This run uses the ASAP7 PDK with modified .lib files. The gates' delay, capacitance and power values were changed, so the results differ from those of the original ASAP7. The other PDK files (.lef, .gds, wire RC) are unchanged.

## src/rtl/traffic_phase_sequencer_pkg.sv

```systemverilog
`timescale 1ns/1ps
// -----------------------------------------------------------------------------
// traffic_pkg
// Shared definitions for the traffic phase sequencer:
//   - phase_e      : phase_state encodings (GREEN / YELLOW / ALL_RED)
//   - MIN_DUR      : shortest duration a timed phase may run (seconds)
//   - lsb_index()  : lowest-set-bit priority encoder for emergency requests
// -----------------------------------------------------------------------------
package traffic_pkg;

    typedef enum logic [1:0] {
        PH_GREEN  = 2'd0,
        PH_YELLOW = 2'd1,
        PH_ALLRED = 2'd2
    } phase_e;

    localparam int MIN_DUR = 1;

    // Lowest-index set bit of an up-to-8-bit request vector; 0 when empty.
    // Scanning downward lets the lowest set bit overwrite any higher one.
    function automatic logic [2:0] lsb_index(input logic [7:0] v);
        logic [2:0] idx;
        idx = '0;
        for (int k = 7; k >= 0; k--) begin
            if (v[k]) idx = 3'(k);
        end
        return idx;
    endfunction

endpackage

```

## src/rtl/traffic_phase_sequencer_if.sv

```systemverilog
`timescale 1ns/1ps
// -----------------------------------------------------------------------------
// traffic_phase_sequencer_if
// Bundles the configuration inputs, control inputs and the lamp / status
// outputs of the sequencer.
//   master : the sequencer (reads config/control, drives lamps/status)
//   slave  : the environment (drives config/control, reads lamps/status)
// Signals:
//   green_duration, yellow_duration, red_holding : phase lengths, seconds
//   mode_auto, manual_advance, emerg_req          : control
//   lamp_red/yellow/green                         : per-approach lamps
//   active_direction, countdown_sec, phase_state  : status for renderers
//   manual_yellow_transition, tick_1hz            : single-cycle pulses
// -----------------------------------------------------------------------------
interface traffic_phase_sequencer_if #(
    parameter int N_DIR = 4,
    parameter int DUR_W = 8
);
    localparam int DIR_W = $clog2(N_DIR);

    logic [DUR_W-1:0] green_duration;
    logic [DUR_W-1:0] yellow_duration;
    logic [DUR_W-1:0] red_holding;
    logic             mode_auto;
    logic             manual_advance;
    logic [N_DIR-1:0] emerg_req;

    logic [N_DIR-1:0] lamp_red;
    logic [N_DIR-1:0] lamp_yellow;
    logic [N_DIR-1:0] lamp_green;
    logic [DIR_W-1:0] active_direction;
    logic [DUR_W-1:0] countdown_sec;
    logic [1:0]       phase_state;
    logic             manual_yellow_transition;
    logic             tick_1hz;

    modport master (
        input  green_duration, yellow_duration, red_holding,
               mode_auto, manual_advance, emerg_req,
        output lamp_red, lamp_yellow, lamp_green, active_direction,
               countdown_sec, phase_state, manual_yellow_transition, tick_1hz
    );

    modport slave (
        output green_duration, yellow_duration, red_holding,
               mode_auto, manual_advance, emerg_req,
        input  lamp_red, lamp_yellow, lamp_green, active_direction,
               countdown_sec, phase_state, manual_yellow_transition, tick_1hz
    );

endinterface

```

## src/rtl/traffic_phase_sequencer_tick_prescaler.sv

```systemverilog
`timescale 1ns/1ps
// -----------------------------------------------------------------------------
// tick_prescaler
// Divides clk down to a one-cycle tick every TICK_DIV cycles.
// Ports:
//   clk   : system clock
//   reset : asynchronous active-low reset
//   clear : restart the count at 0 on the next edge (phase entry)
//   tick  : high while the count equals TICK_DIV-1
// -----------------------------------------------------------------------------
module tick_prescaler #(
    parameter int TICK_DIV = 100_000_000
) (
    input  logic clk,
    input  logic reset,
    input  logic clear,
    output logic tick
);
    localparam int             CNT_W = (TICK_DIV > 1) ? $clog2(TICK_DIV) : 1;
    localparam logic [CNT_W-1:0] LAST = CNT_W'(TICK_DIV - 1);

    logic [CNT_W-1:0] cnt_q, cnt_d;

    always_comb begin
        cnt_d = cnt_q + CNT_W'(1);
        if (clear || cnt_q == LAST) cnt_d = '0;
    end

    always_ff @(posedge clk or negedge reset) begin
        if (!reset) cnt_q <= '0;
        else        cnt_q <= cnt_d;
    end

    assign tick = (cnt_q == LAST);

endmodule

```

## src/rtl/traffic_phase_sequencer.sv

```systemverilog
`timescale 1ns/1ps
// -----------------------------------------------------------------------------
// traffic_phase_sequencer
// Round-robin GREEN -> YELLOW -> ALL_RED sequencer for N_DIR approaches with
// manual green hold and per-approach emergency pre-emption.
// Ports:
//   clk   : system clock
//   reset : asynchronous active-low reset
//   bus   : traffic_phase_sequencer_if.master (config, control, lamps, status)
// -----------------------------------------------------------------------------
module traffic_phase_sequencer
    import traffic_pkg::*;
#(
    parameter int N_DIR    = 4,
    parameter int DUR_W    = 8,
    parameter int TICK_DIV = 100_000_000
) (
    input  logic                       clk,
    input  logic                       reset,
    traffic_phase_sequencer_if.master  bus
);
    localparam int DIR_W = $clog2(N_DIR);

    phase_e           state_q, state_d;
    logic [DIR_W-1:0] dir_q, dir_d;
    logic [DIR_W-1:0] next_dir_q, next_dir_d;
    logic [DUR_W-1:0] cnt_q, cnt_d;
    logic             myt_q, myt_d;
    logic             presc_clear;
    logic             tick;

    logic             req_any;
    logic [2:0]       tgt_full;
    logic [DIR_W-1:0] tgt;
    logic [DIR_W-1:0] dir_inc;

    logic [N_DIR-1:0] red_v, yel_v, grn_v;

    tick_prescaler #(.TICK_DIV(TICK_DIV)) u_presc (
        .clk   (clk),
        .reset (reset),
        .clear (presc_clear),
        .tick  (tick)
    );

    // Timed phases never load zero; a zero setting runs for one second.
    function automatic logic [DUR_W-1:0] timed_dur(input logic [DUR_W-1:0] d);
        return (d == '0) ? DUR_W'(MIN_DUR) : d;
    endfunction

    assign req_any  = |bus.emerg_req;
    assign tgt_full = lsb_index(8'(bus.emerg_req));
    assign tgt      = tgt_full[DIR_W-1:0];
    assign dir_inc  = (dir_q == DIR_W'(N_DIR - 1)) ? '0 : dir_q + DIR_W'(1);

    always_comb begin
        state_d     = state_q;
        dir_d       = dir_q;
        next_dir_d  = next_dir_q;
        cnt_d       = cnt_q;
        myt_d       = 1'b0;
        presc_clear = 1'b0;

        case (state_q)
            PH_GREEN: begin
                if (req_any && tgt != dir_q) begin
                    // Another approach needs the junction: end green now.
                    state_d     = PH_YELLOW;
                    cnt_d       = timed_dur(bus.yellow_duration);
                    presc_clear = 1'b1;
                end else if (req_any) begin
                    // Our own approach is the target: hold, countdown frozen.
                end else if (cnt_q == '0) begin
                    // A zero countdown in GREEN marks a manually held green.
                    if (bus.mode_auto) begin
                        cnt_d       = timed_dur(bus.green_duration);
                        presc_clear = 1'b1;
                    end else if (bus.manual_advance) begin
                        state_d     = PH_YELLOW;
                        cnt_d       = timed_dur(bus.yellow_duration);
                        myt_d       = 1'b1;
                        presc_clear = 1'b1;
                    end
                end else if (tick) begin
                    if (cnt_q <= DUR_W'(1)) begin
                        state_d     = PH_YELLOW;
                        cnt_d       = timed_dur(bus.yellow_duration);
                        presc_clear = 1'b1;
                    end else begin
                        cnt_d = cnt_q - DUR_W'(1);
                    end
                end
            end

            PH_YELLOW: begin
                if (tick) begin
                    if (cnt_q <= DUR_W'(1)) begin
                        state_d     = PH_ALLRED;
                        cnt_d       = timed_dur(bus.red_holding);
                        next_dir_d  = req_any ? tgt : dir_inc;
                        presc_clear = 1'b1;
                    end else begin
                        cnt_d = cnt_q - DUR_W'(1);
                    end
                end
            end

            default: begin  // PH_ALLRED
                if (tick) begin
                    if (cnt_q <= DUR_W'(1)) begin
                        // A request raised during clearance still steers.
                        state_d     = PH_GREEN;
                        dir_d       = req_any ? tgt : next_dir_q;
                        next_dir_d  = req_any ? tgt : next_dir_q;
                        cnt_d       = bus.mode_auto ? timed_dur(bus.green_duration) : '0;
                        presc_clear = 1'b1;
                    end else begin
                        cnt_d = cnt_q - DUR_W'(1);
                    end
                end
            end
        endcase
    end

    always_ff @(posedge clk or negedge reset) begin
        if (!reset) begin
            state_q    <= PH_ALLRED;
            dir_q      <= '0;
            next_dir_q <= '0;
            cnt_q      <= DUR_W'(1);
            myt_q      <= 1'b0;
        end else begin
            state_q    <= state_d;
            dir_q      <= dir_d;
            next_dir_q <= next_dir_d;
            cnt_q      <= cnt_d;
            myt_q      <= myt_d;
        end
    end

    // Lamps decode straight from the registered phase so reset reaches them
    // without waiting for a clock edge.
    always_comb begin
        red_v = '1;
        yel_v = '0;
        grn_v = '0;
        if (state_q == PH_GREEN) begin
            grn_v[dir_q] = 1'b1;
            red_v[dir_q] = 1'b0;
        end else if (state_q == PH_YELLOW) begin
            yel_v[dir_q] = 1'b1;
            red_v[dir_q] = 1'b0;
        end
    end

    assign bus.lamp_red                 = red_v;
    assign bus.lamp_yellow              = yel_v;
    assign bus.lamp_green               = grn_v;
    assign bus.active_direction         = dir_q;
    assign bus.countdown_sec            = cnt_q;
    assign bus.phase_state              = state_q;
    assign bus.manual_yellow_transition = myt_q;
    assign bus.tick_1hz                 = tick;

endmodule

```

## src/flat_wrapper.sv

```systemverilog
// flat-port wrapper written by rule: the top's interface ports become plain ports
module traffic_phase_sequencer_flat import traffic_pkg::*;
#(
    parameter int N_DIR    = 4,
    parameter int DUR_W    = 8,
    parameter int TICK_DIV = 100_000_000
)
  (clk, reset, bus_green_duration, bus_yellow_duration, bus_red_holding, bus_mode_auto, bus_manual_advance, bus_emerg_req, bus_lamp_red, bus_lamp_yellow, bus_lamp_green, bus_active_direction, bus_countdown_sec, bus_phase_state, bus_manual_yellow_transition, bus_tick_1hz);
  traffic_phase_sequencer_if #(.N_DIR(N_DIR), .DUR_W(DUR_W)) bus_i ();
  input  logic clk;
  input  logic reset;
  input wire logic [$bits(bus_i.green_duration)-1:0] bus_green_duration;
  input wire logic [$bits(bus_i.yellow_duration)-1:0] bus_yellow_duration;
  input wire logic [$bits(bus_i.red_holding)-1:0] bus_red_holding;
  input wire logic [$bits(bus_i.mode_auto)-1:0] bus_mode_auto;
  input wire logic [$bits(bus_i.manual_advance)-1:0] bus_manual_advance;
  input wire logic [$bits(bus_i.emerg_req)-1:0] bus_emerg_req;
  output wire logic [$bits(bus_i.lamp_red)-1:0] bus_lamp_red;
  output wire logic [$bits(bus_i.lamp_yellow)-1:0] bus_lamp_yellow;
  output wire logic [$bits(bus_i.lamp_green)-1:0] bus_lamp_green;
  output wire logic [$bits(bus_i.active_direction)-1:0] bus_active_direction;
  output wire logic [$bits(bus_i.countdown_sec)-1:0] bus_countdown_sec;
  output wire logic [$bits(bus_i.phase_state)-1:0] bus_phase_state;
  output wire logic [$bits(bus_i.manual_yellow_transition)-1:0] bus_manual_yellow_transition;
  output wire logic [$bits(bus_i.tick_1hz)-1:0] bus_tick_1hz;
  assign bus_i.green_duration = bus_green_duration;
  assign bus_i.yellow_duration = bus_yellow_duration;
  assign bus_i.red_holding = bus_red_holding;
  assign bus_i.mode_auto = bus_mode_auto;
  assign bus_i.manual_advance = bus_manual_advance;
  assign bus_i.emerg_req = bus_emerg_req;
  assign bus_lamp_red = bus_i.lamp_red;
  assign bus_lamp_yellow = bus_i.lamp_yellow;
  assign bus_lamp_green = bus_i.lamp_green;
  assign bus_active_direction = bus_i.active_direction;
  assign bus_countdown_sec = bus_i.countdown_sec;
  assign bus_phase_state = bus_i.phase_state;
  assign bus_manual_yellow_transition = bus_i.manual_yellow_transition;
  assign bus_tick_1hz = bus_i.tick_1hz;
  traffic_phase_sequencer #(.N_DIR(N_DIR), .DUR_W(DUR_W), .TICK_DIV(TICK_DIV)) u_core (.clk(clk), .reset(reset), .bus(bus_i));
endmodule
```

## config.mk

```make
export PLATFORM = asap7
export DESIGN_NAME = traffic_phase_sequencer_flat
export DESIGN_NICKNAME = d
export VERILOG_FILES = /design/src/rtl/traffic_phase_sequencer_pkg.sv /design/src/rtl/traffic_phase_sequencer_if.sv /design/src/rtl/traffic_phase_sequencer_tick_prescaler.sv /design/src/rtl/traffic_phase_sequencer.sv /design/src/flat_wrapper.sv
export SDC_FILE = /design/constraint.sdc
export NUM_CORES = 1
export LEC_CHECK = 0
export ABC_AREA = 1
export BC_NLDM_LIB_FILES = /design/modified/asap7sc7p5t_AO_RVT_FF_nldm_211120.lib /design/modified/asap7sc7p5t_INVBUF_RVT_FF_nldm_220122.lib /design/modified/asap7sc7p5t_OA_RVT_FF_nldm_211120.lib /design/modified/asap7sc7p5t_SIMPLE_RVT_FF_nldm_211120.lib /design/modified/asap7sc7p5t_SEQ_RVT_FF_nldm_220123.lib
export BUFFER_PORTS_ARGS = -buffer_cell BUFx2_ASAP7_75t_R
export CORE_UTILIZATION = 62
export CORNER = BC
export CTS_CLUSTER_DIAMETER = 30
export CTS_CLUSTER_SIZE = 8
export DETAILED_ROUTE_END_ITERATION = 16
export MAX_ROUTING_LAYER = M5
export PLACE_DENSITY = 0.92
export SLEW_MARGIN = 20
export SYNTH_ARGS = -nofsm -noshare
export SYNTH_HDL_FRONTEND = slang
export SYNTH_HIERARCHICAL = 1
export SYNTH_MINIMUM_KEEP_SIZE = 0
export SYNTH_SLANG_ARGS = --single-unit
```

## constraint.sdc

```tcl
# times in ps, capacitances in fF
create_clock -name clk -period 890 [get_ports clk]
set_clock_uncertainty 10 [all_clocks]
set_input_delay 133.5 -clock clk [delete_from_list [all_inputs] [get_ports clk]]
set_output_delay 133.5 -clock clk [all_outputs]
set_load 5 [all_outputs]
```

## asap7_excerpts/config.mk

```make
# From asap7/config.mk (excerpt)
# A value set with ?= is a default, which the design's own settings replace.
export DONT_USE_CELLS          = *x1p*_ASAP7* *xp*_ASAP7*
export DONT_USE_CELLS          += SDF* ICG*
export PLACE_DENSITY ?= 0.60
export MIN_ROUTING_LAYER       ?= M2
export MIN_CLK_ROUTING_LAYER   ?= M4
export MAX_ROUTING_LAYER       ?= M7
```

## asap7_excerpts/tech.lef

```lef
# From asap7/lef/asap7_tech_1x_201209.lef (excerpt)
LAYER M2
  TYPE ROUTING ;
  DIRECTION HORIZONTAL ;
  WIDTH 0.018 ;
  PITCH 0.045 0.036 ;
END M2
LAYER M3
  TYPE ROUTING ;
  DIRECTION VERTICAL ;
  PITCH 0.036 ;
  WIDTH 0.018 ;
END M3
LAYER M4
  TYPE ROUTING ;
  DIRECTION HORIZONTAL ;
  PITCH 0.048 ;
  WIDTH 0.024 ;
END M4
LAYER M5
  TYPE ROUTING ;
  DIRECTION VERTICAL ;
  PITCH 0.048 ;
  WIDTH 0.024 ;
END M5
LAYER M6
  TYPE ROUTING ;
  DIRECTION HORIZONTAL ;
  PITCH 0.064 ;
  WIDTH 0.032 ;
END M6
LAYER M7
  TYPE ROUTING ;
  DIRECTION VERTICAL ;
  PITCH 0.064 ;
  WIDTH 0.032 ;
  TYPE ROUTING ;
  DIRECTION VERTICAL ;
END M7
# From asap7/lef/asap7sc7p5t_28_R_1x_220121a.lef (excerpt)
SITE asap7sc7p5t
  CLASS CORE ;
  SIZE 0.054 BY 0.270 ;
END asap7sc7p5t
```

## asap7_excerpts/setRC.tcl

```tcl
# From asap7/setRC.tcl (excerpt)
# kohm/um and fF/um, for estimates until the routed wires are extracted.
set_layer_rc -layer M2 -resistance 4.62311E-02 -capacitance 1.84542E-01
set_layer_rc -layer M3 -resistance 3.63251E-02 -capacitance 1.53955E-01
set_layer_rc -layer M4 -resistance 2.03083E-02 -capacitance 1.89434E-01
set_layer_rc -layer M5 -resistance 1.93005E-02 -capacitance 1.71593E-01
set_layer_rc -layer M6 -resistance 1.18619E-02 -capacitance 1.76146E-01
set_layer_rc -layer M7 -resistance 1.25311E-02 -capacitance 1.47030E-01
set_wire_rc -signal -resistance 3.23151E-02 -capacitance 1.73323E-01
set_wire_rc -clock -resistance 5.13971E-02 -capacitance 1.44549E-01
```

## asap7_excerpts/modified/cells.lib

```liberty
/* Modified .lib (not the original ASAP7 values) */
/* An excerpt, not the whole library; the values are the modified ones that the flow read. Cells:
   for some kinds of gate, the type with the most instances after synthesis of the first run. It
   also covers part of the worst setup path after synthesis of the first run. Some of that path's
   arcs have their delay table, with only the index points near the path's slews and loads. Of an
   arc's conditions, only those that set its delay on the path are kept. The other tables are
   samples, cut to their first index points. Units and nominal conditions, the same in each file,
   are given once. Other cells, attributes and tables are omitted. */
/* /design/modified/asap7sc7p5t_AO_RVT_FF_nldm_211120.lib (modified) */
library (asap7sc7p5t_AO_RVT_FF_nldm_211120) {
  delay_model : table_lookup;
  capacitive_load_unit (1,ff);
  leakage_power_unit : "1pW";
  time_unit : "1ps";
  voltage_unit : "1V";
  input_threshold_pct_fall : 50;
  input_threshold_pct_rise : 50;
  nom_voltage : 0.77;
  output_threshold_pct_fall : 50;
  output_threshold_pct_rise : 50;
  slew_lower_threshold_pct_fall : 10;
  slew_lower_threshold_pct_rise : 10;
  slew_upper_threshold_pct_fall : 90;
  slew_upper_threshold_pct_rise : 90;
  lu_table_template (delay_template_7x7_x1) {
    variable_1 : input_net_transition;
    variable_2 : total_output_net_capacitance;
  }
  cell (AO21x1_ASAP7_75t_R) {
    area : 0.08748;
    leakage_power () {
      value : 75.4539;
    }
    pin (Y) {
      direction : output;
      function : "(A1 * A2) + (B)";
      timing () {
        related_pin : "B";
        timing_sense : positive_unate;
        timing_type : combinational;
        when : "(!A1 * A2)";
        cell_fall (delay_template_7x7_x1) {
          index_1 ("5, 10, 20");
          index_2 ("1.44, 2.88, 5.76");
          values ( \
            "15.6237, 19.0748, 25.3703", \
            "16.6397, 20.0806, 26.3857", \
            "18.5601, 22.0217, 28.3298" \
          );
        }
      }
    }
    pin (A1) {
      direction : input;
      capacitance : 0.923812;
    }
    pin (A2) {
      direction : input;
      capacitance : 0.944918;
    }
    pin (B) {
      direction : input;
      capacitance : 0.94535;
    }
  }
}
/* /design/modified/asap7sc7p5t_INVBUF_RVT_FF_nldm_220122.lib (modified) */
library (asap7sc7p5t_INVBUF_RVT_FF_nldm_211120) {
  lu_table_template (delay_template_7x7_x1) {
    variable_1 : input_net_transition;
    variable_2 : total_output_net_capacitance;
  }
  cell (BUFx3_ASAP7_75t_R) {
    area : 0.08748;
    pin (Y) {
      direction : output;
      function : "A";
      timing () {
        related_pin : "A";
        timing_sense : positive_unate;
        timing_type : combinational;
        cell_rise (delay_template_7x7_x1) {
          index_1 ("20, 40");
          index_2 ("5.76, 11.52, 23.04, 46.08");
          values ( \
            "23.0457, 28.9941, 40.6189, 63.6767", \
            "27.1884, 33.2411, 44.8143, 67.8845" \
          );
        }
      }
    }
    pin (A) {
      direction : input;
      capacitance : 0.742059;
    }
  }
  cell (BUFx6f_ASAP7_75t_R) {
    area : 0.1458;
    leakage_power () {
      value : 193.088;
    }
    pin (Y) {
      direction : output;
      function : "A";
    }
    pin (A) {
      direction : input;
      capacitance : 1.42648;
    }
  }
  cell (INVx1_ASAP7_75t_R) {
    area : 0.04374;
    leakage_power () {
      value : 28.7023;
    }
    pin (Y) {
      direction : output;
      function : "!A";
      timing () {
        related_pin : "A";
        timing_sense : negative_unate;
        timing_type : combinational;
        cell_fall (delay_template_7x7_x1) {
          index_1 ("20, 40, 80");
          index_2 ("0.72, 1.44");
          values ( \
            "8.92968, 12.1922", \
            "11.2212, 15.62", \
            "13.9273, 19.83" \
          );
        }
      }
    }
    pin (A) {
      direction : input;
      capacitance : 0.847808;
    }
  }
}
/* /design/modified/asap7sc7p5t_OA_RVT_FF_nldm_211120.lib (modified) */
library (asap7sc7p5t_OA_RVT_FF_nldm_211120) {
  lu_table_template (delay_template_7x7_x1) {
    variable_1 : input_net_transition;
    variable_2 : total_output_net_capacitance;
  }
  power_lut_template (power_template_7x7_x1) {
    variable_1 : input_transition_time;
    variable_2 : total_output_net_capacitance;
  }
  cell (OAI21x1_ASAP7_75t_R) {
    area : 0.11664;
    leakage_power () {
      value : 45.7873;
    }
    pin (Y) {
      direction : output;
      function : "(!A1 * !A2) + (!B)";
      timing () {
        related_pin : "B";
        timing_sense : negative_unate;
        timing_type : combinational;
        when : "(!A1 * A2)";
        cell_fall (delay_template_7x7_x1) {
          index_1 ("10, 20");
          index_2 ("2.88, 5.76, 11.52, 23.04");
          values ( \
            "10.2071, 15.076, 24.6303, 43.6543", \
            "12.6437, 17.5854, 27.1012, 46.1394" \
          );
        }
      }
      internal_power () {
        related_pin : "B";
        when : "(!A1 * A2)";
        rise_power (power_template_7x7_x1) {
          index_1 ("5, 10");
          index_2 ("0.72, 1.44, 2.88");
          values ( \
            "0.304865, 0.31076, 0.318959", \
            "0.297803, 0.30136, 0.308876" \
          );
        }
      }
    }
    pin (A1) {
      direction : input;
      capacitance : 1.2516;
    }
    pin (A2) {
      direction : input;
      capacitance : 1.08971;
    }
    pin (B) {
      direction : input;
      capacitance : 1.39268;
    }
  }
}
/* /design/modified/asap7sc7p5t_SIMPLE_RVT_FF_nldm_211120.lib (modified) */
library (asap7sc7p5t_SIMPLE_RVT_FF_nldm_250407) {
  lu_table_template (delay_template_7x7) {
    variable_1 : input_net_transition;
    variable_2 : total_output_net_capacitance;
  }
  power_lut_template (power_template_7x7) {
    variable_1 : input_transition_time;
    variable_2 : total_output_net_capacitance;
  }
  cell (AND3x1_ASAP7_75t_R) {
    area : 0.08748;
    cell_leakage_power : 32.886;
    leakage_power () {
      value : 32.886;
    }
    pin (Y) {
      direction : output;
      function : "(A * B * C)";
      timing () {
        related_pin : "A";
        timing_sense : positive_unate;
        timing_type : combinational;
        cell_rise (delay_template_7x7) {
          index_1 ("5, 10, 20");
          index_2 ("0.72, 1.44");
          values ( \
            "20.043, 23.3005", \
            "21.6409, 24.8803", \
            "24.8082, 28.0646" \
          );
        }
      }
    }
    pin (A) {
      direction : input;
      capacitance : 0.875451;
    }
    pin (B) {
      direction : input;
      capacitance : 0.820679;
    }
    pin (C) {
      direction : input;
      capacitance : 0.864859;
    }
  }
  cell (NAND2x1_ASAP7_75t_R) {
    area : 0.08748;
    cell_leakage_power : 35.0509;
    leakage_power () {
      value : 35.0509;
    }
    pin (Y) {
      direction : output;
      function : "(!A) + (!B)";
      timing () {
        related_pin : "A";
        timing_sense : negative_unate;
        timing_type : combinational;
        cell_fall (delay_template_7x7) {
          index_1 ("20, 40, 80");
          index_2 ("0.72, 1.44");
          values ( \
            "8.39447, 10.5075", \
            "9.83863, 12.5304", \
            "10.9483, 14.5929" \
          );
        }
      }
    }
    pin (A) {
      direction : input;
      capacitance : 1.51057;
    }
    pin (B) {
      direction : input;
      capacitance : 1.51277;
    }
  }
  cell (NOR2x1_ASAP7_75t_R) {
    area : 0.08748;
    cell_leakage_power : 40.3682;
    leakage_power () {
      value : 40.3682;
    }
    pin (Y) {
      direction : output;
      function : "(!A * !B)";
      internal_power () {
        related_pin : "B";
        rise_power (power_template_7x7) {
          index_1 ("5, 10");
          index_2 ("0.72, 1.44, 2.88");
          values ( \
            "0.489533, 0.500846, 0.509945", \
            "0.476955, 0.486336, 0.4987" \
          );
        }
      }
    }
    pin (A) {
      direction : input;
      capacitance : 1.20928;
    }
    pin (B) {
      direction : input;
      capacitance : 1.22565;
    }
  }
  cell (NOR3x1_ASAP7_75t_R) {
    area : 0.16038;
    pin (Y) {
      direction : output;
      function : "(!A * !B * !C)";
      timing () {
        related_pin : "B";
        timing_sense : negative_unate;
        timing_type : combinational;
        cell_rise (delay_template_7x7) {
          index_1 ("10, 20");
          index_2 ("0.72, 1.44");
          values ( \
            "8.30762, 10.0396", \
            "9.70605, 11.7727" \
          );
        }
      }
    }
    pin (A) {
      direction : input;
      capacitance : 1.59311;
    }
    pin (B) {
      direction : input;
      capacitance : 1.5501;
    }
    pin (C) {
      direction : input;
      capacitance : 1.50649;
    }
  }
  cell (OR2x2_ASAP7_75t_R) {
    area : 0.08748;
    cell_leakage_power : 98.2551;
    leakage_power () {
      value : 98.2551;
    }
    pin (Y) {
      direction : output;
      function : "(A) + (B)";
      timing () {
        related_pin : "A";
        timing_sense : positive_unate;
        timing_type : combinational;
        cell_rise (delay_template_7x7) {
          index_1 ("5, 10, 20");
          index_2 ("1.44, 2.88, 5.76");
          values ( \
            "11.7126, 13.644, 17.0487", \
            "12.9924, 14.9188, 18.3298", \
            "15.4044, 17.3307, 20.7327" \
          );
        }
      }
    }
    pin (A) {
      direction : input;
      capacitance : 0.780802;
    }
    pin (B) {
      direction : input;
      capacitance : 0.777977;
    }
  }
  cell (TIEHIx1_ASAP7_75t_R) {
    area : 0.04374;
    cell_leakage_power : 0.56215;
    leakage_power () {
      value : 0.56215;
    }
    pin (H) {
      direction : output;
      function : "1";
    }
  }
  cell (XOR2x2_ASAP7_75t_R) {
    area : 0.16038;
    cell_leakage_power : 130.908;
    leakage_power () {
      value : 130.908;
    }
    pin (Y) {
      direction : output;
      function : "(A * !B) + (!A * B)";
      timing () {
        related_pin : "A";
        timing_sense : non_unate;
        timing_type : combinational;
        cell_rise (delay_template_7x7) {
          index_1 ("5, 10");
          index_2 ("1.44, 2.88");
          values ( \
            "26.2874, 29.2294", \
            "27.9572, 30.9039" \
          );
        }
      }
    }
    pin (A) {
      direction : input;
      capacitance : 1.35432;
    }
    pin (B) {
      direction : input;
      capacitance : 1.47117;
    }
  }
}
/* /design/modified/asap7sc7p5t_SEQ_RVT_FF_nldm_220123.lib (modified) */
library (asap7sc7p5t_SEQ_RVT_FF_nldm_220123) {
  lu_table_template (delay_template_7x7) {
    variable_1 : input_net_transition;
    variable_2 : total_output_net_capacitance;
  }
  power_lut_template (passive_power_template_7x1) {
    variable_1 : input_transition_time;
  }
  cell (DFFASRHQNx1_ASAP7_75t_R) {
    area : 0.37908;
    leakage_power () {
      value : 179.231;
    }
    pin (QN) {
      direction : output;
      function : "IQN";
      timing () {
        related_pin : "CLK";
        timing_sense : non_unate;
        timing_type : rising_edge;
        cell_rise (delay_template_7x7) {
          index_1 ("5, 10");
          index_2 ("0.72, 1.44, 2.88");
          values ( \
            "26.5996, 29.1426, 33.3399", \
            "27.6905, 30.2407, 34.44" \
          );
        }
      }
    }
    pin (CLK) {
      direction : input;
      capacitance : 0.714476;
      internal_power () {
        when : "(!D * !RESETN * !SETN * !QN)";
        rise_power (passive_power_template_7x1) {
          index_1 ("5, 10");
          values ( \
            "0.2007, 0.197796" \
          );
        }
      }
    }
    pin (D) {
      direction : input;
      capacitance : 0.885269;
    }
    pin (RESETN) {
      direction : input;
      capacitance : 1.14013;
    }
    pin (SETN) {
      direction : input;
      capacitance : 1.65353;
    }
    ff (IQN,IQNN) {
      clear : "!SETN";
      clocked_on : "CLK";
      next_state : "!D";
      preset : "!RESETN";
    }
  }
}
```

The following results are with the modified .lib, not the original.
==> Use of the excerpt's cells after synthesis of the first run <==
{ "synth_cells_by_type": {"columns": ["cell", "count", "total_area_um2"], "rows": [
  ["NOR2x1", 139, 12.160],
  ["INVx1", 54, 2.362],
  ["OAI21x1", 51, 5.949],
  ["NAND2x1", 44, 3.849],
  ["DFFASRHQNx1", 42, 15.921],
  ["NOR3x1", 21, 3.368],
  ["OR2x2", 19, 1.662],
  ["AO21x1", 18, 1.575],
  ["XOR2x2", 10, 1.604],
  ["AND3x1", 7, 0.612],
  ["BUFx6f", 6, 0.875],
  ["BUFx3", 4, 0.350],
  ["TIEHIx1", 2, 0.087],
  ["other types (20)", 94, 10.337],
  ["total", 511, 60.711]
]} }

==> Worst setup path after synthesis of the first run, arc by arc <==
OpenSTA, ideal clock, no wires.
{ "synth_path_start": {"kind": "input -> register", "port_arrival_ps": 133.5} }
{ "synth_path_arcs": {"columns": ["cell", "pins", "edges", "in_slew_ps", "fanout", "load_fF", "cell_delay_ps"], "rows": [
  ["NOR2x1", "A -> Y", "fall -> rise", 0.0, 3, 3.46, 11.2],
  ["INVx1", "A -> Y", "rise -> fall", 20.2, 1, 1.22, 11.2],
  ["NOR2x1", "B -> Y", "fall -> rise", 13.4, 8, 9.68, 28.0],
  ["NOR2x2", "B -> Y", "rise -> fall", 51.8, 2, 2.24, 12.5],
  ["OAI21x1", "B -> Y", "fall -> rise", 14.7, 3, 3.10, 9.1],
  ["BUFx3", "A -> Y", "rise -> rise", 20.6, 10, 11.88, 29.5],
  ["NAND2x1", "A -> Y", "rise -> fall", 30.3, 1, 0.95, 9.9],
  ["AO21x1", "B -> Y", "fall -> fall", 12.7, 2, 2.69, 20.2],
  ["INVx1", "A -> Y", "fall -> rise", 14.9, 2, 1.83, 13.5],
  ["OAI21x1", "B -> Y", "rise -> fall", 17.6, 6, 8.91, 22.2],
  ["BUFx6f", "A -> Y", "fall -> fall", 36.7, 10, 13.91, 29.0],
  ["NOR3x1", "B -> Y", "fall -> rise", 18.2, 1, 0.89, 9.9]
]} }
{ "synth_capture": {"arrival_time_ps": 339.7, "required_ps": 869.1, "path_slack_ps": 529.4} }

The following results are with the modified .lib, not the original.
==> out/metrics.yaml, run 1 <==
sta:
  hold_viol_final: 0
  relSlewSlack: 0.312
  fin_crit_ps: 415
  setup_viol: 0
  fin_hold_ws_ps: 33.5
  grt_setup_unrepaired: "false"
  fin_ws_ps: 475
  min_period_over_period: 0.467
  worst_slew_pin_slew_ps: 220
  final.setup.tns_ps: 0
  slew_viol_final: 0
  fmax_ghz: 2.41
clock_tree:
  clkSinkCount: 42
  hold_buffers: 0
  post_cts_resized: 0
  htree_levels: 2
  numCtsBuffers: 5
  postCtsSetupBuffers: 0
  ctsRootBufferMaster: "BUFx2"
  cts_buffer_depth: 2
  cts_tree: "built"
  clkLatencyLatePin_ps: 55
  clkTransAtPathRegs_ps: 52
flow_run:
  maxCapViolCount: 0
layout:
  finish.utilization: 0.712
  fillers: 482
  num-nets-final: 633
  regArea_um2: 15.9
  multi_input_area_um2: 40.2
  layout-drive-gt1-share: 0.241
  area_growth_pct: 12.0
  diodes: 0
grt:
  grtUsagem4: 0.0179
  gr-max-usage-layer: "M3"
  grt_pass1_vias: 4409
  grt_use_m3: 0.240
  globalRoutem2Util: 0.232
  grt_pass1_wl_um: 1950
  grt_max_degree: 43
  grt_overflow: 0
  grt_usage: 0.139
detailed_routing:
  via_per_inst: 6.64
  totalWireLength_um: 1190
  first_pass_iters: 3
  m4WireLength_um: 102
  drt-wirelength-per-cell_um: 1.76
  drtAntennaViolNets: 0
  drt-m2-wl_um: 419
  routed-via-count: 4474
  dr_wl_m3_um: 635
  first_iter_violations: 75
  drc: 0
yosys:
  synth_top_area_share: 0.262
  synthTopCellsByArea: "DFFASRHQNx1, NOR2x1, OAI21x1"
  ys_seq_area_frac: 0.262
  syn-cell-area_um2: 60.7
  yosys_warnings: 34
  synthCells: 511
  synth_top_cell_by_area: "DFFASRHQNx1"
  syn_avg_cell_area_um2: 0.119
  synth-seq-cells: 42
  yosysUniqueCellTypes: 33
floorplan:
  fp-row-count: 36
  io_pins: 58
  die_w_um: 11.9
  start_util: 0.636
  dieArea_um2: 141
  die_h_um: 11.9
  core_um2: 95.5
place:
  dp_hpwl_um: 975
  place.gp.congestion: 0.634
  port_buffers: 57
  pre_cts_ws_ps: 476
pwr:
  vdd_ir_drop_max_uv: 862
  power_density_nw_per_um2: 1920
  p_leak_nw: 26.4
worst_setup_path:
  crit_required_ps: 747
  r2r_slack_ps: 496
  ff2ff_path_depth: 12
  startpoint: "u_core/bus.phase_state[1]"
  r2r-start: "u_core/u_presc/cnt_q[0]"
  critPathLaunchType: "register"
  worst-path-max-fanout: 10
  critPathKind: "reg -> out"
  rr_endpoint: "u_core/u_presc/cnt_q[3]"
  cp-end-kind: "primary output"
  critical_path_arrival_ps: 272
status:
  status: "completed"
min_path:
  holdPathStages: 3
  min_from: "u_core/u_presc/cnt_q[18]"
  hold_path.class: "reg -> reg"
  holdPathEnd: "u_core/u_presc/cnt_q[18]"
[layer usage]
metal | vias up | part of all wire
M7 | - | 0
M6 | 0 | 0
M5 | 0 | 0.024
M4 | 25 | 0.086
M3 | 262 | 0.54
M2 | 2420 | 0.35
M1 | 1767 | -
[placed cells by master (no fill, tap or decap)]
cell	synthesis	routed
XNOR2x2	2	2
OA211x2	3	3
OA22x2	1	1
INVx3	2	2
AND3x1	7	7
NAND2x1	44	44
OR4x1	5	5
NAND2x2	5	5
OAI22x1	2	2
DFFASRHQNx1	42	42
OA31x2	1	1
OAI21x1	51	51
NAND3x1	2	2
OR2x2	19	19
TIEHIx1	2	42
AOI21x1	15	15
XOR2x2	10	10
AO21x1	18	18
BUFx2	2	62
INVx4	0	2
CKINVDCx6p67	0	1
INVx1	54	54
AND4x1	2	2
INVx2	5	5
AND2x2	6	6
OR3x1	12	12
AO221x1	1	1
NOR2x1	139	139
NOR3x1	21	21
OA21x2	18	18
INVx5	1	1
NOR2x2	7	7
[logic make-up (layout without fill, tap and decap cells)]
| family | Yosys count | count (layout) | share of synthesized area |
|---|---|---|---|
| DFF | 42 | 42 | 0.262 |
| and+or+nand+nor | 269 | 269 | 0.428 |
| AOI/OAI and AO/OA | 110 | 110 | 0.202 |
| buffers and inverters | 76 | 127 | 0.0742 |
| xor gates and xnor gates | 12 | 12 | 0.0317 |
| other | 2 | 42 | 0.00144 |
[synth_stat cells, drive strengths merged]
master,count
NAND3,2
BUF,14
NOR2,146
NAND2,49
OA21,18
AO221,1
OR3,12
NOR3,21
OA22,1
OAI21,51
DFFASRHQN,42
AND3,7
INV,62
OA211,3
OR2,19
OAI22,2
AND2,6
XNOR2,2
OR4,5
XOR2,10
AOI21,15
AO21,18
TIEHI,2
OA31,1
AND4,2
[cell type report]
type,instances,area share
multi-input combinational,391,0.591
sequential,42,0.234
timing repair buffer,57,0.0611
inverter,62,0.0427
tap,72,0.0309
tie,42,0.0270
clock inverter,3,0.00772
clock buffer,5,0.00536
[critical path, stage by stage (launching register included)]
cell	delay, ps
DFFASRHQNx1	65
INVx5	30
NOR2x1	37
INVx2	42
NOR2x1	14
BUFx2	25
[registers in the layout, summed over array words and instances (netlist names)]
name / cells
u_core/bus.countdown_sec: 8
u_core/bus.active_direction: 2
u_core/next_dir_q: 2
u_core/u_presc/cnt_q: 27
u_core/bus.manual_yellow_transition: 1
u_core/bus.phase_state: 2
[report_power, final]
group	switching, W	internal, W	leakage [nW]	total [W]
Sequential	0.00000515	0.0000284	4.25	0.0000335
Clock	0.0000370	0.0000120	0.378	0.0000490
Combinational	0.0000331	0.0000149	21.7	0.0000480
[worst max-delay path by stage]
stage                               endpoint  cells after the start
floorplan           u_core/u_presc/cnt_q[23]                     12
global placement     u_core/u_presc/cnt_q[7]                     12
detailed placement  u_core/u_presc/cnt_q[23]                     12
CTS                       bus_lamp_yellow[0]                      5
global route              bus_lamp_yellow[0]                      5
finish                    bus_lamp_yellow[0]                      5
[stage by stage]
stage          total power (W)  area, um^2  std cells
2_1_floorplan        0.0000729        62.5        551
5_1_grt               0.000134        68.0        674
3_3_place_gp         0.0000814        67.1        666
4_1_cts               0.000130        68.0        674
3_5_place_dp         0.0000820        67.1        666
6_report              0.000131        68.0        674
Note: power is estimated with default switching activity, not from simulation.
==> run 2: changes to the inputs <==
- CORE_UTILIZATION: 62 -> 54
- PLACE_DENSITY: 0.92 -> 0.85
- clock period: 890 -> 380 ps (I/O delays scaled with it)
The following results are with the modified .lib, not the original.
==> run 2 against run 1 <==
Net effect: global-route usage shrank 1.6 points; clock-buffer cell count increased by 1; routed wire length is 2.5% higher; sequential power up 130%; critical endpoint is now u_core/u_presc/cnt_q[13]; largest cell class unchanged; highest routed layer unchanged.
==> out/metrics.yaml, run 2 (synthesis results as in run 1) <==
status:
  status: "completed"  # unchanged
worst_setup_path:
  path_cells: "NOR2x2 -> NAND2x2 -> NOR2x2 -> AND4x1 -> NAND2x1 -> NOR2x1 -> INVx1 -> NAND2x1 -> AO21x1 -> INVx1 -> OAI21x1 -> BUFx6f -> NOR2x1"  # was INVx5 -> NOR2x1 -> INVx2 -> NOR2x1 -> BUFx2
  crit_slowest_cell: "DFFASRHQNx1"  # unchanged
  slowest_delay_ps: 45  # was 65 ps
  startpoint: "u_core/u_presc/cnt_q[0]"  # was u_core/bus.phase_state[1]
  ff2ff_path_depth: 13  # was 12
  critical-path-top-delay-family: "simple AND/OR/NAND/NOR gates"  # was buffers and inverters
  worst-path-max-fanout: 9  # was 10
  r2r_slack_ps: 18  # was 496 ps
  critPathKind: "reg -> reg"  # was reg -> out
  r2r-start: "u_core/u_presc/cnt_q[0]"  # unchanged
  rr_endpoint: "u_core/u_presc/cnt_q[13]"  # was u_core/u_presc/cnt_q[3]
  crit_buf_inv: 3  # unchanged
  crit_required_ps: 410  # was 747 ps
  critPathLaunchType: "register"  # unchanged
  cp-end-kind: "register"  # was primary output
  critical_path_arrival_ps: 392  # was 272 ps
layout:
  layout_common_cells: "NOR2x1, BUFx2, INVx1"  # unchanged
  area_growth_pct: 13.7  # was 12.0%
  num-nets-final: 641  # was 633
  final_common_cell: "NOR2x1"  # unchanged
  largest-register: "u_core/u_presc/cnt_q"  # unchanged
  layout-drive-gt1-share: 0.251  # was 0.241
  diodes: 0  # unchanged
  finish.utilization: 0.639  # was 0.712
  fin_cells: 686  # was 674
  largest_reg_flops: 27  # unchanged
pwr:
  power_density_nw_per_um2: 4780  # was 1920 nW/um^2
  p_leak_nw: 27.4  # was 26.4 nW
  vdd_ir_drop_max_uv: 5330  # was 862 uV
clock_tree:
  clkLatencyLatePin_ps: 53  # was 55 ps
  ctsRootBufferMaster: "BUFx2"  # unchanged
  postCtsSetupBuffers: 0  # unchanged
  clkSinkCount: 42  # unchanged
  hold_buffers: 0  # unchanged
  htree_levels: 2  # unchanged
  post_cts_resized: 0  # unchanged
  cts_buffer_depth: 2  # unchanged
  numCtsBuffers: 5  # unchanged
  cts_tree: "built"  # unchanged
  clkTransAtPathRegs_ps: 46  # was 52 ps
grt:
  grt_usage: 0.123  # was 0.139
  grt_max_degree: 38  # was 43
  grt_pass1_vias: 4435  # was 4,409
  grt_overflow: 0  # unchanged
  grt_pass1_wl_um: 2010  # was 1950 um
min_path:
  min_from: "bus_manual_advance"  # was u_core/u_presc/cnt_q[18]
  holdPathEnd: "u_core/bus.manual_yellow_transition"  # was u_core/u_presc/cnt_q[18]
  hold_path.class: "in -> reg"  # was reg -> reg
  holdPathStages: 2  # was 3
detailed_routing:
  first_iter_violations: 78  # was 75
  totalWireLength_um: 1220  # was 1190 um
  drc: 0  # unchanged
  drt-wirelength-per-cell_um: 1.77  # was 1.76 um
  routed-via-count: 4520  # was 4,474
  via_per_inst: 6.59  # was 6.64
  first_pass_iters: 4  # was 3
  drtAntennaViolNets: 0  # unchanged
floorplan:
  core_um2: 108  # was 95.5 um^2
  io_pins: 58  # unchanged
  fp-row-count: 38  # was 36
  die_w_um: 12.6  # was 11.9 um
  start_util: 0.562  # was 0.636
  dieArea_um2: 159  # was 141 um^2
  die_h_um: 12.6  # was 11.9 um
place:
  port_buffers: 57  # unchanged
  dp_hpwl_um: 1010  # was 975 um
  place.gp.congestion: 0.629  # was 0.634
  dp_cells: 678  # was 666
sta:
  setup_viol: 0  # unchanged
  slew_viol_final: 0  # unchanged
  min_period_over_period: 0.953
  grt_setup_unrepaired: "false"  # unchanged
  fmax_ghz: 2.76
  worst_slew_pin_slew_ps: 185  # was 220 ps
  fin_crit_ps: 362
  hold_viol_final: 0  # unchanged
  relSlewSlack: 0.420  # was 0.312
  final.setup.tns_ps: 0  # unchanged
flow_run:
  maxCapViolCount: 0  # unchanged
[run 2: worst reg2reg max path: cells and delay by family (launching register included)]
family / cells / stage delay, ps
compound gates: 2 / 50
buf+inv: 3 / 71
flops: 1 / 45
simple gates: 8 / 174
[run 2: how the worst max path moves through the flow]
stage	cells past startpoint	to	slack [ps]
CTS	13	u_core/u_presc/cnt_q[13]	21
detailed placement	13	u_core/u_presc/cnt_q[24]	31
global placement	13	u_core/u_presc/cnt_q[21]	38
finish	13	u_core/u_presc/cnt_q[13]	18
global route	13	u_core/u_presc/cnt_q[14]	3
floorplan	13	u_core/u_presc/cnt_q[23]	38
[run 2: layer usage]
metal	share of wire	wire [um]	up-vias	global-route usage
M7	0	0	-	-
M5	0.015	18	0	0.0153
M4	0.075	91	23	0.0192
M3	0.54	655	246	0.211
M2	0.37	450	2468	0.207
M6	0	0	0	-
M1	-	-	1783	-
[run 2: stage by stage]
stage                     hold WS (ps)  instance area, um^2  power [W]  setup WS (ps)
after detailed placement          31.0                 68.0   0.000194           30.6
after global routing              10.4                 69.0   0.000341           3.29
after global placement            29.2                 68.0   0.000192           37.7
final                             13.7                 69.0   0.000330           18.0
after floorplan                   27.9                 62.5   0.000171           38.0
after CTS                         11.9                 69.0   0.000331           21.1
[run 2: power breakdown]
| part | internal [W] | switching, W | total, W |
|---|---|---|---|
| Clock | 0.0000594 | 0.0000780 | 0.000137 |
| Combinational | 0.0000360 | 0.0000794 | 0.000115 |
| Sequential | 0.0000662 | 0.0000109 | 0.0000772 |
| Total | 0.000162 | 0.000168 | 0.000330 |
[run 2: area by class of cell]
| type | count | area (um^2) |
|---|---|---|
| multi-input combinational | 391 | 40.2 |
| fill | 551 | 39.0 |
| inverter | 62 | 2.90 |
| timing repair buffer | 65 | 4.97 |
| clock inverter | 2 | 0.175 |
| tie | 42 | 1.84 |
| clock buffer | 6 | 0.802 |
| sequential | 42 | 15.9 |
| tap | 76 | 2.22 |
==> run 3: changes to the inputs <==
- CORE_UTILIZATION: 54 -> 62
- CTS_CLUSTER_SIZE: 8 -> 16
- PLACE_DENSITY: 0.85 -> 0.92
- RECOVER_POWER: unset -> 50
- clock period: 380 -> 420 ps (I/O delays scaled with it)
The following results are with the modified .lib, not the original.
==> run 3 against run 2 <==
Net effect: first-iteration DRC count grew 2.6%; routed wire length shrank 0.74%; combinational power shrank 11%; non-clock buffer count shrank 5; largest cell class unchanged; highest routed layer unchanged; sequential power shrank 8.7%; core utilization grew 8.0 points; cell count shrank 1.3%; total power grew 2.2%; sequential share of layout area grew 0.11 points.
==> out/metrics.yaml, run 3 (synthesis results as in run 1) <==
clock_tree:
  cts_buffer_depth: 2  # unchanged
  clkSinkCount: 42  # unchanged
  hold_buffers: 0  # unchanged
  clkLatencyLatePin_ps: 51  # was 53 ps
  htree_levels: 2  # unchanged
  clkTransAtPathRegs_ps: 43  # was 46 ps
  ctsRootBufferMaster: "BUFx2"  # unchanged
  cts_tree: "built"  # unchanged
  numCtsBuffers: 5  # unchanged
  postCtsSetupBuffers: 0  # unchanged
  post_cts_resized: 0  # unchanged
worst_setup_path:
  path_cells: "NOR2x1 -> NAND2x2 -> NOR2x2 -> AND4x1 -> NAND2x1 -> NOR2x1 -> INVx1 -> NAND2x1 -> AO21x1 -> INVx1 -> OAI21x1 -> BUFx6f -> NOR2x1"  # was NOR2x2 -> NAND2x2 -> NOR2x2 -> AND4x1 -> NAND2x1 -> NOR2x1 -> INVx1 -> NAND2x1 -> AO21x1 -> INVx1 -> OAI21x1 -> BUFx6f -> NOR2x1
  critPathKind: "reg -> reg"  # unchanged
  cp-end-kind: "register"  # unchanged
  cp-endpoint: "u_core/u_presc/cnt_q[10]"  # was u_core/u_presc/cnt_q[13]
  worst-path-max-fanout: 14  # was 9
  crit_slowest_cell: "DFFASRHQNx1"  # unchanged
  r2r-start: "u_core/u_presc/cnt_q[0]"  # unchanged
  crit_required_ps: 449  # was 410 ps
  startpoint: "u_core/u_presc/cnt_q[0]"  # unchanged
  rr_endpoint: "u_core/u_presc/cnt_q[10]"  # was u_core/u_presc/cnt_q[13]
  r2r_slack_ps: 33  # was 18 ps
  critPathLaunchType: "register"  # unchanged
  critical_path_arrival_ps: 416  # was 392 ps
  slowest_delay_ps: 41  # was 45 ps
  ff2ff_path_depth: 13  # unchanged
  crit_path_frequent_cell: "NOR2x1"
detailed_routing:
  routed-via-count: 4438  # was 4,520
  drc: 0  # unchanged
  m4WireLength_um: 78  # was 91 um
  totalWireLength_um: 1210  # was 1220 um
  drtAntennaViolNets: 0  # unchanged
  drt-m2-wl_um: 445  # was 450 um
  via_per_inst: 6.56  # was 6.59
  dr_wl_m3_um: 652  # was 655 um
  first_pass_iters: 4  # unchanged
  drt-wirelength-per-cell_um: 1.78  # was 1.77 um
  first_iter_violations: 80  # was 78
sta:
  fmax_ghz: 2.58  # was 2.76 GHz
  relSlewSlack: 0.310  # was 0.420
  worst_slew_pin_slew_ps: 221  # was 185 ps
  min_period_over_period: 0.921  # was 0.953
  fin_hold_ws_ps: 22.3  # was 13.7 ps
  grt_setup_unrepaired: "false"  # unchanged
  final.setup.tns_ps: 0  # unchanged
  hold_viol_final: 0  # unchanged
  slew_viol_final: 0  # unchanged
  fin_crit_ps: 387  # was 362 ps
  setup_viol: 0  # unchanged
place:
  dp_hpwl_um: 990  # was 1010 um
  port_buffers: 57  # unchanged
  place.gp.congestion: 0.632  # was 0.629
  placed_cell_area_um2: 67.4  # was 68.0 um^2
pwr:
  vdd_ir_drop_max_uv: 2510  # was 5330 uV
  p_leak_nw: 27.0  # was 27.4 nW
  power_density_nw_per_um2: 4910  # was 4780 nW/um^2
layout:
  largest-register: "u_core/u_presc/cnt_q"  # unchanged
  layout-drive-gt1-share: 0.235  # was 0.251
  num-nets-final: 636  # was 641
  area_growth_pct: 13.1  # was 13.7%
  finish.utilization: 0.719  # was 0.639
  stdcell_area_um2: 68.7  # was 69.0 um^2
  fillers: 485  # was 551
  final_common_cell: "NOR2x1"  # unchanged
  largest_reg_flops: 27  # unchanged
  layout_common_cells: "NOR2x1, BUFx2, INVx1"  # unchanged
  diodes: 0  # unchanged
grt:
  grt_overflow: 0  # unchanged
  grt_max_degree: 43  # was 38
  grt_usage: 0.141  # was 0.123
  grt_pass1_vias: 4383  # was 4,435
  grt_pass1_wl_um: 1970  # was 2010 um
floorplan:
  start_util: 0.636  # was 0.562
  die_w_um: 11.9  # was 12.6 um
  dieArea_um2: 141  # was 159 um^2
  io_pins: 58  # unchanged
  fp-row-count: 36  # was 38
  die_h_um: 11.9  # was 12.6 um
  core_um2: 95.5  # was 108 um^2
status:
  status: "completed"  # unchanged
min_path:
  hold_path.class: "in -> reg"  # unchanged
flow_run:
  maxCapViolCount: 0  # unchanged
## run 3: changes by cell type in the layout (fill, tap and decap cells not counted), sizes merged
cell / previous run / this run
BUF: 71 / 68
INV: 64 / 62
## run 3: worst max-delay path, delay by kind of cell (launching register included)
kind	cells	cell delay [ps]
AOI/OAI and AO/OA	2	56
and+or+nand+nor	8	184
DFF	1	41
buffers and inverters	3	74
## run 3: area by class of cell
| cell class | count | area (um^2) | area share |
|---|---|---|---|
| Clock buffer | 8 | 1.44 | 0.0210 |
| Inverter | 62 | 2.83 | 0.0412 |
| Multi-Input combinational cell | 391 | 40.1 | 0.584 |
| Sequential cell | 42 | 15.9 | 0.232 |
| Tap cell | 72 | 2.10 | 0.0306 |
| Tie cell | 42 | 1.84 | 0.0267 |
| Timing Repair Buffer | 60 | 4.48 | 0.0652 |
## run 3: how the worst min path moves through the flow
stage / from / end / depth (start not counted)
after detailed placement: u_core/u_presc/cnt_q[22] / u_core/u_presc/cnt_q[22] / 3
final: bus_manual_advance / u_core/bus.manual_yellow_transition / 2
after floorplan: u_core/u_presc/cnt_q[22] / u_core/u_presc/cnt_q[22] / 3
after global placement: u_core/u_presc/cnt_q[22] / u_core/u_presc/cnt_q[22] / 3
after global routing: bus_manual_advance / u_core/bus.manual_yellow_transition / 2
after CTS: bus_manual_advance / u_core/bus.manual_yellow_transition / 2
## run 3: through the flow
stage / total power, W / setup WS, ps / std cells
floorplan: 0.000154 / 78.0 / 551
global placement: 0.000173 / 65.6 / 669
detailed placement: 0.000174 / 55.4 / 669
CTS: 0.000337 / 48.4 / 677
global route: 0.000345 / 21.3 / 677
finish: 0.000337 / 33.1 / 677
## run 3: report_power, final
| part | total [W] | internal (W) | leakage (nW) | switching, W |
|---|---|---|---|---|
| Sequential | 0.0000705 | 0.0000599 | 4.25 | 0.0000106 |
| Clock | 0.000165 | 0.0000960 | 0.982 | 0.0000686 |
| Combinational | 0.000102 | 0.0000317 | 21.8 | 0.0000704 |
| Total | 0.000337 | 0.000188 | 27.0 | 0.000150 |
## run 3: layer usage
| metal | vias up | track usage | share of wire |
|---|---|---|---|
| M4 | 26 | 0.0171 | 0.065 |
| M2 | 2426 | 0.237 | 0.37 |
| M6 | 0 | - | 0 |
| M1 | 1773 | - | - |
| M5 | 0 | 0.0240 | 0.024 |
| M3 | 213 | 0.244 | 0.54 |
| M7 | - | - | 0 |
